--- config.mk ---
export PLATFORM = ihp-sg13g2
export DESIGN_NAME = glay_kernel_setup_response
export DESIGN_NICKNAME = d
export VERILOG_FILES = /design/src/rtl/glay_kernel_setup_response.sv
export SDC_FILE = /design/constraint.sdc
export NUM_CORES = 2
export LEC_CHECK = 0
export ABC_AREA = 0
export ABC_CLOCK_PERIOD_IN_PS = 3800
export BUFFER_PORTS_ARGS = -buffer_cell sg13g2_buf_2
export CAP_MARGIN = 20
export CORE_MARGIN = 24
export CORE_UTILIZATION = 40
export CTS_CLUSTER_DIAMETER = 150
export DETAILED_ROUTE_END_ITERATION = 16
export GPL_TIMING_DRIVEN = 0
export PLACE_DENSITY = 0.69
export RECOVER_POWER = 25
export SETUP_SLACK_MARGIN = 0.1
export SLEW_MARGIN = 30
export SYNTH_ARGS = -nofsm -noshare
export SYNTH_HDL_FRONTEND = slang
export SYNTH_SLANG_ARGS = --single-unit
--- constraint.sdc ---
create_clock -name ap_clk -period 3.8 [get_ports ap_clk]
set_input_delay 0.76 -clock ap_clk [delete_from_list [all_inputs] [get_ports ap_clk]]
set_output_delay 0.76 -clock ap_clk [all_outputs]
set_load 0.01 [all_outputs]
--- src/rtl/glay_kernel_setup_response.sv ---
// Collects NUM_SETUP_CACHELINE setup cachelines, which may arrive in any order, and presents them as one payload.
// Optional watchdog on the collect phase: define GLAY_SETUP_RSP_TIMEOUT_EN.
module glay_kernel_setup_response #(
   parameter int NUM_SETUP_CACHELINE = 2,
   parameter int CACHELINE_WIDTH     = 512,
   parameter int ADDR_WIDTH          = 64,
   parameter int TIMEOUT_CYCLES      = 4096
) (
   input  logic                                           ap_clk,
   input  logic                                           areset,
   input  logic                                           setup_start,
   input  logic [ADDR_WIDTH-1:0]                          setup_base_addr,
   input  logic                                           rsp_in_valid,
   input  logic [ADDR_WIDTH-1:0]                          rsp_in_addr,
   input  logic [CACHELINE_WIDTH-1:0]                     rsp_in_data,
   output logic                                           rsp_in_ready,
   output logic                                           setup_busy,
   output logic                                           setup_valid,
   output logic [NUM_SETUP_CACHELINE*CACHELINE_WIDTH-1:0] setup_payload,
   output logic                                           setup_error
);

   localparam int LINE_SHIFT = $clog2(CACHELINE_WIDTH / 8);
   localparam int IDX_W      = (NUM_SETUP_CACHELINE > 1) ? $clog2(NUM_SETUP_CACHELINE) : 1;
   localparam int CNT_W      = $clog2(NUM_SETUP_CACHELINE + 1);
   localparam logic [NUM_SETUP_CACHELINE-1:0] MASK_ONE = 1;

   if (NUM_SETUP_CACHELINE < 1 || NUM_SETUP_CACHELINE > 8) begin : g_bad_num
      $error("NUM_SETUP_CACHELINE must be in 1..8");
   end
   if (TIMEOUT_CYCLES < 1) begin : g_bad_timeout
      $error("TIMEOUT_CYCLES must be positive");
   end

   typedef enum logic [2:0] {
      ST_RESET,
      ST_IDLE,
      ST_COLLECT,
      ST_STORE,
      ST_DONE
   } state_t;

   state_t                         state;
   state_t                         next_state;
   logic                           reset_q;
   logic [ADDR_WIDTH-1:0]          base_addr;
   logic [NUM_SETUP_CACHELINE-1:0] line_mask;
   logic [CNT_W-1:0]               line_count;
   logic                           rsp_valid_q;
   logic [ADDR_WIDTH-1:0]          rsp_addr_q;
   logic [CACHELINE_WIDTH-1:0]     rsp_data_q;

   logic                           rsp_fire;
   logic                           timeout_hit;
   logic [ADDR_WIDTH-1:0]          cur_offset;
   logic [ADDR_WIDTH-1:0]          cur_line;
   logic [IDX_W-1:0]               cur_idx;
   logic                           cur_good;
   logic                           cur_completes;
   logic [ADDR_WIDTH-1:0]          q_offset;
   logic [ADDR_WIDTH-1:0]          q_line;
   logic [IDX_W-1:0]               q_idx;
   logic                           q_good;
   logic                           q_bad;
   logic [NUM_SETUP_CACHELINE-1:0] pend_mask;
   logic [CNT_W-1:0]               pend_count;

   always_ff @(posedge ap_clk) begin
      reset_q <= areset;
   end

   always_ff @(posedge ap_clk) begin
      if (reset_q) state <= ST_RESET;
      else         state <= next_state;
   end

   always_comb begin
      next_state   = state;
      rsp_in_ready = 1'b0;
      setup_busy   = 1'b0;
      setup_valid  = 1'b0;
      unique case (state)
         ST_RESET: next_state = ST_IDLE;
         ST_IDLE: begin
            if (setup_start) next_state = ST_COLLECT;
         end
         ST_COLLECT: begin
            rsp_in_ready = 1'b1;
            setup_busy   = 1'b1;
            if (cur_completes)    next_state = ST_STORE;
            else if (timeout_hit) next_state = ST_DONE;
         end
         ST_STORE: begin
            setup_busy = 1'b1;
            next_state = ST_DONE;
         end
         ST_DONE: begin
            setup_valid = 1'b1;
            next_state  = ST_IDLE;
         end
         default: next_state = ST_RESET;
      endcase
   end

   // The registered response is checked against the mask; the live response is checked against the mask
   // as it will be once the registered one lands, so completion is known at the handshake itself.
   always_comb begin
      rsp_fire   = rsp_in_valid & rsp_in_ready;

      q_offset   = rsp_addr_q - base_addr;
      q_line     = q_offset >> LINE_SHIFT;
      q_idx      = q_line[IDX_W-1:0];
      q_good     = rsp_valid_q && (q_offset[LINE_SHIFT-1:0] == '0)
                   && (q_line < ADDR_WIDTH'(NUM_SETUP_CACHELINE)) && !line_mask[q_idx];
      q_bad      = rsp_valid_q && !q_good;
      pend_mask  = line_mask | (q_good ? (MASK_ONE << q_idx) : '0);
      pend_count = line_count + CNT_W'(q_good);

      cur_offset = rsp_in_addr - base_addr;
      cur_line   = cur_offset >> LINE_SHIFT;
      cur_idx    = cur_line[IDX_W-1:0];
      cur_good   = rsp_fire && (cur_offset[LINE_SHIFT-1:0] == '0)
                   && (cur_line < ADDR_WIDTH'(NUM_SETUP_CACHELINE)) && !pend_mask[cur_idx];
      cur_completes = cur_good && (pend_count == CNT_W'(NUM_SETUP_CACHELINE - 1));
   end

`ifdef GLAY_SETUP_RSP_TIMEOUT_EN
   localparam int TO_W = $clog2(TIMEOUT_CYCLES + 1);
   logic [TO_W-1:0] timeout_cnt;

   always_ff @(posedge ap_clk) begin
      if (reset_q || state != ST_COLLECT || rsp_fire)  timeout_cnt <= '0;
      else if (timeout_cnt != TO_W'(TIMEOUT_CYCLES))   timeout_cnt <= timeout_cnt + TO_W'(1);
   end

   assign timeout_hit = (state == ST_COLLECT) && !rsp_fire && (timeout_cnt == TO_W'(TIMEOUT_CYCLES));
`else
   assign timeout_hit = 1'b0;
`endif

   always_ff @(posedge ap_clk) begin
      if (reset_q) begin
         base_addr     <= '0;
         line_mask     <= '0;
         line_count    <= '0;
         rsp_valid_q   <= 1'b0;
         rsp_addr_q    <= '0;
         rsp_data_q    <= '0;
         setup_payload <= '0;
         setup_error   <= 1'b0;
      end else begin
         rsp_valid_q <= rsp_fire;
         if (rsp_fire) begin
            rsp_addr_q <= rsp_in_addr;
            rsp_data_q <= rsp_in_data;
         end
         if (state == ST_IDLE && setup_start) begin
            base_addr     <= setup_base_addr;
            line_mask     <= '0;
            line_count    <= '0;
            setup_payload <= '0;
            setup_error   <= 1'b0;
         end else begin
            if (q_good) begin
               setup_payload[q_idx*CACHELINE_WIDTH +: CACHELINE_WIDTH] <= rsp_data_q;
               line_mask[q_idx] <= 1'b1;
               line_count       <= line_count + CNT_W'(1);
            end
            if (q_bad || timeout_hit) setup_error <= 1'b1;
         end
      end
   end

endmodule

## Word-level counts from Yosys, hierarchy flattened

Cells that the tools add are included.

| storage, ports and cells | value |
|---|---|
| output and inout bits | 1028 |
| logic and storage cells | 67 |
| flip-flop bits (word level) | 1674 |

| operators by class | value |
|---|---|
| add/subtract/negate cells | 5 |
| order comparisons | 5 |
| shifts and indexed selects | 3 |
| muxes and demuxes | 14 |
| bitwise logic cells | 3 |
| reduce and logical (&&, ||, !) cells | 20 |
| eq/ne operators | 7 |

Operators by type and width:

| operator | number |
|---|---|
| 1024-bit bitwise mux | 1 |
| 512-bit by 34-bit variable shift with 1024-bit output (first input constant) | 1 |
| 512-bit by 34-bit variable part select with 1024-bit output | 1 |
| 64-bit subtractor | 2 |
| 58-bit by 2-bit < comparator with 1-bit output (second input constant) | 2 |
| 10-bit negation with 34-bit output | 1 |
| 6-bit logical NOT | 2 |
| 3-bit one-hot mux with 4 select lines | 1 |
| 1-bit logical AND | 10 |
| 1-bit 2-to-1 mux | 8 |
| 3-bit by 2-bit == test with 1-bit output (second input constant) | 2 |
| 3-bit 2-to-1 mux | 2 |
| 2-bit OR reduction | 3 |
| 1-bit by 2-bit < comparator with 1-bit output (second input constant) | 2 |
| 2-bit != test (second input constant) | 2 |
| 2-bit bitwise OR | 2 |
| 3-bit by 1-bit == test with 1-bit output (second input constant) | 1 |
| 3-bit == test (second input constant) | 1 |
| 1-bit logical NOT | 3 |
| 3-bit logical NOT | 1 |
| 2-bit by 1-bit adder with 2-bit output | 1 |
| 2-bit by 1-bit adder with 2-bit output (second input constant) | 1 |
| 2-bit by 1-bit == test with 1-bit output (second input constant) | 1 |
| 2-bit 2-to-1 mux | 1 |
| 5 further kinds | 5 |

## Logic depth before layout (Yosys ltp)

| depth | value |
|---|---|
| word-level depth | 14 |
| depth in mapped cells | 28 |

## Worst setup path before layout

No wires, ideal clock.

| timing path | value |
|---|---|
| kind | input -> register |
| from | input port rsp_in_addr[23] |
| to | register state[0] |
| arrival | 3218 ps |
| stages on the path | 23 |
| buffers on the path | 6 |
| setup slack | 465 ps |
| data required time | 3683 ps |
| cell sequence | buf_1 xor2_1 buf_1 or2_1 buf_1 or2_1 nor4_1 a221oi_1 buf_2 a21oi_1 o21ai_1 a21o_1 buf_2 a21oi_1 buf_4 a21oi_1 xor2_1 nor4_1 and4_1 and4_1 nand3b_1 nor4_1 a21o_1 |

| on the way | value |
|---|---|
| cells in the longest elaborated chain, start to end | 7 |

RTL lines:

| element | line | text |
|---|---|---|
| start: declaration | 14 | `input logic [ADDR_WIDTH-1:0] rsp_in_addr,` |
| 64-bit subtractor | 119 | `cur_offset = rsp_in_addr - base_addr;` |
| 58-bit by 2-bit < comparator with 1-bit output | 123 | `&& (cur_line < ADDR_WIDTH'(NUM_SETUP_CACHELINE)) && !pend_mask[cur_idx];` |
| 1-bit logical AND (2 in a row) | 123 |  |
| 1-bit logical AND | 124 | `cur_completes = cur_good && (pend_count == CNT_W'(NUM_SETUP_CACHELINE - 1));` |
| 2-bit != test (no source line) | n/a |  |
| 2-bit AND reduction (no source line) | n/a |  |
| end signal: assignment | 74 | `else state <= next_state;` |
| end: declaration | 43 | `state_t state;` |

No other way between the ends.
A chain may end at the register's enable or synchronous reset.

==> impl_metrics.json <==
{
  "status": "finished, violations left",
  "failed_checks": "fanout limit, setup timing",
  "worstMarginPinSlew_ns": 0.6833,
  "clock_latency_ns": 0.47,
  "synth_ff_type": "dfrbpq_1",
  "via_count": 79030,
  "placementRows": 164,
  "tritoncts": "done",
  "clock-sinks": 1674,
  "die_h_um": 674.0,
  "drt_iter0_markers": 5883,
  "start_util": 0.4040,
  "critPathTopFamily": "simple AND/OR/NAND/NOR gates",
  "crit_required_ns": 4.15,
  "hold_violations": 0,
  "drcViolationCount": 0,
  "wirelength_um": 543300,
  "cts-root-buf": "buf_16",
  "finalCritPeriodShare": 1.005,
  "h-tree-depth": 5,
  "metal4_usage": 0.007779,
  "cts_buffer_depth": 4,
  "max-cap-violations": 0,
  "hold_path.class": "register to register",
  "path_max_fanout": 6,
  "fill_cells": 21700,
  "finalClockSkew_ns": 0.01805,
  "hold_slack_ns": 0.2865,
  "path_class": "register to register",
  "place_area_um2": 187500,
  "p_per_area_nw_per_um2": 206.1,
  "grt_use_metal3": 0.2458,
  "antenna_found_initial": 32,
  "yosysWarnings": 1,
  "drive_gt1_frac": 0.2706,
  "gp_congestion": 0.6465,
  "placedCellCount": 13130,
  "tap_cells": 0,
  "top_usage_layer": "Metal2",
  "drv_slew": 0,
  "die_w_um": 674.0,
  "synth-xor-area-share": 0.01296,
  "cpMaxStageDelayCell": "buf_1",
  "crit_path_cell_trace": "buf_1, nor2_2, nand4_1, a221oi_1, nand4_1, nor4_1, nand4_1, nor4_2, nand4_1, nor4_1, nand4_1, nor4_2, and4_1, and4_1, nand3b_1, nor4_2, a21o_1",
  "metal2_usage": 0.3365,
  "min_period_ns": 3.821,
  "grt_max_degree": 17,
  "overflow": 0,
  "setup_slack_ns": -0.02075,
  "path_buf_inv": 1,
  "finalSetupViolations": 4,
  "final_nets": 14270,
  "drv_fanout": 1,
  "critical-path-max-stage-delay_ns": 0.29,
  "area_growth_pct": 32.84,
  "yosysSeqAreaShare": 0.5231,
  "grtUsageTotal": 0.1467,
  "syn_area_um2": 156800,
  "design_area_um2": 208300,
  "end_kind": "register",
  "synth_compound_area_frac": 0.1507,
  "post_drt_wl_per_cell_um": 39.83,
  "rsz0062_at_grt": "yes",
  "place_hpwl_um": 457600,
  "avgSynthCellArea_um2": 16.86,
  "dieArea_um2": 454300,
  "syn-instance-count": 9297,
  "layout_common_cells": "nand2_1, tiehi, dfrbpq_1",
  "synth_cell_types": 40,
  "io_pins": 1672,
  "antenna_left": 0,
  "ys_seq_elements": 1674,
  "setup_tns_ns": -0.06540,
  "max_freq_ghz": 0.2617,
  "instances_no_fill": 13640,
  "grt_pass1_vias": 77330,
  "power.total_w": 0.04291,
  "path_clk_slew_ns": 0.03,
  "slew_headroom": 0.7275,
  "cts_inserted_buffers": 259,
  "synth_simple_gate_area_frac": 0.2298,
  "p_leak_nw": 12620,
  "synth_comb_area_leader": "simple AND/OR/NAND/NOR gates",
  "core-area_um2": 388000,
  "synth.mux.area_fraction": 0.002315,
  "grt_pass1_wl_um": 720100,
  "vias_per_cell": 5.793,
  "worst_path_most_repeated_cell": "nand4_1",
  "dr.pass1.iters": 7,
  "final_common_cell": "nand2_1",
  "port-buffer-count": 1620,
  "arrival_ns": 4.17,
  "vdd_drop_max_v": 0.01187,
  "startpoint_type": "register"
}
-- where the power goes --
group	total, W	switching [W]	internal (W)
combinational	0.00258	0.00170	0.000878
clock	0.0162	0.00570	0.0105
sequential	0.0242	0.0000849	0.0241
-- cells by family (layout without fill, tap and decap cells) --
family                    count (synthesis)  in the layout
and+or+nand+nor                        4356           4356
AOI/OAI and AO/OA                      2128           2128
DFF                                    1674           1674
buffers and inverters                   978           3646
xor gates and xnor gates                140            140
muxes                                    20             20
other                                     1           1678
-- through the flow --
step / util / setup WS, ns
after floorplan: - / 0.4651
after global placement: 0.4732 / -0.9192
after detailed placement: 0.4833 / -0.9362
after CTS: 0.5276 / 0.01349
after global routing: 0.5367 / -0.2731
final: 0.5367 / -0.02075
-- cell type report --
type | count | area, um2 | area share
Sequential cell | 1674 | 82010 | 0.3938
Multi-Input combinational cell | 6644 | 62640 | 0.3008
Timing Repair Buffer | 2392 | 25510 | 0.1225
Buffer | 876 | 12930 | 0.06207
Clock buffer | 274 | 12410 | 0.05958
Tie cell | 1674 | 12150 | 0.05834
Inverter | 102 | 569.7 | 0.002736
Antenna cell | 4 | 21.77 | 0.0001046
Clock inverter | 2 | 12.70 | 0.00006099
-- state kept, by name (all words and copies together) (netlist names) --
signal	count
base_addr	64
line_count	2
line_mask	2
reset_q	1
rsp_addr_q	64
rsp_data_q	512
rsp_valid_q	1
setup_error	1
setup_payload	1024
state	3
-- per-layer routing --
metal | up-vias | wire length (um)
Metal5 | - | 5528
Metal3 | 2915 | 249000
Metal2 | 37230 | 259000
Metal4 | 176 | 29830
Metal1 | 38710 | -
-- worst min-delay path: cells and delay by family (launching register included) --
kind | cells | cell delay, ns
DFF | 1 | 0.17
AOI/OAI and AO/OA | 1 | 0.05
and+or+nand+nor | 1 | 0.03
-- path summary, 6_finish.rpt --
kind / startpoint / endpoint / slack [ns] / cells after the start
hold reg to reg: setup_payload[147] / setup_payload[147] / 0.29 / 2
hold / removal: setup_payload[147] / setup_payload[147] / 0.29 / 2
setup / recovery: reset_q / state[0] / -0.02 / 17
setup reg to reg: reset_q / state[0] / -0.02 / 17
-- synth_stat cells, types with 34 or more instances --
master,instances,area (um2)
nand3_1,64,580.6
nor4_1,44,479.0
nand2b_1,183,1660
buf_1,523,3796
a21o_1,34,431.8
buf_8,115,2713
dfrbpq_1,1674,82010
nand2_2,702,7642
nor2b_1,157,1424
a21oi_2,703,10200
and2_1,36,326.6
xnor2_1,64,929.0
xor2_1,76,1103
nand4_1,59,642.3
buf_2,73,662.3
buf_16,84,3810
nor2_1,165,1198
a21oi_1,1123,10190
a221oi_1,62,899.9
nor3_1,63,571.5
o21ai_1,186,1687
nand2_1,2773,20130
buf_4,81,1176
inv_1,100,544.3
-- timing repair --
item	in CTS	in global routing
gates resized for setup	469	356
setup endpoints to repair	1027	1027
gates cloned	0	0
hold buffers	0	0
pin swaps	236	207
setup buffers	138	92
Power figures use the tool's default switching activity.
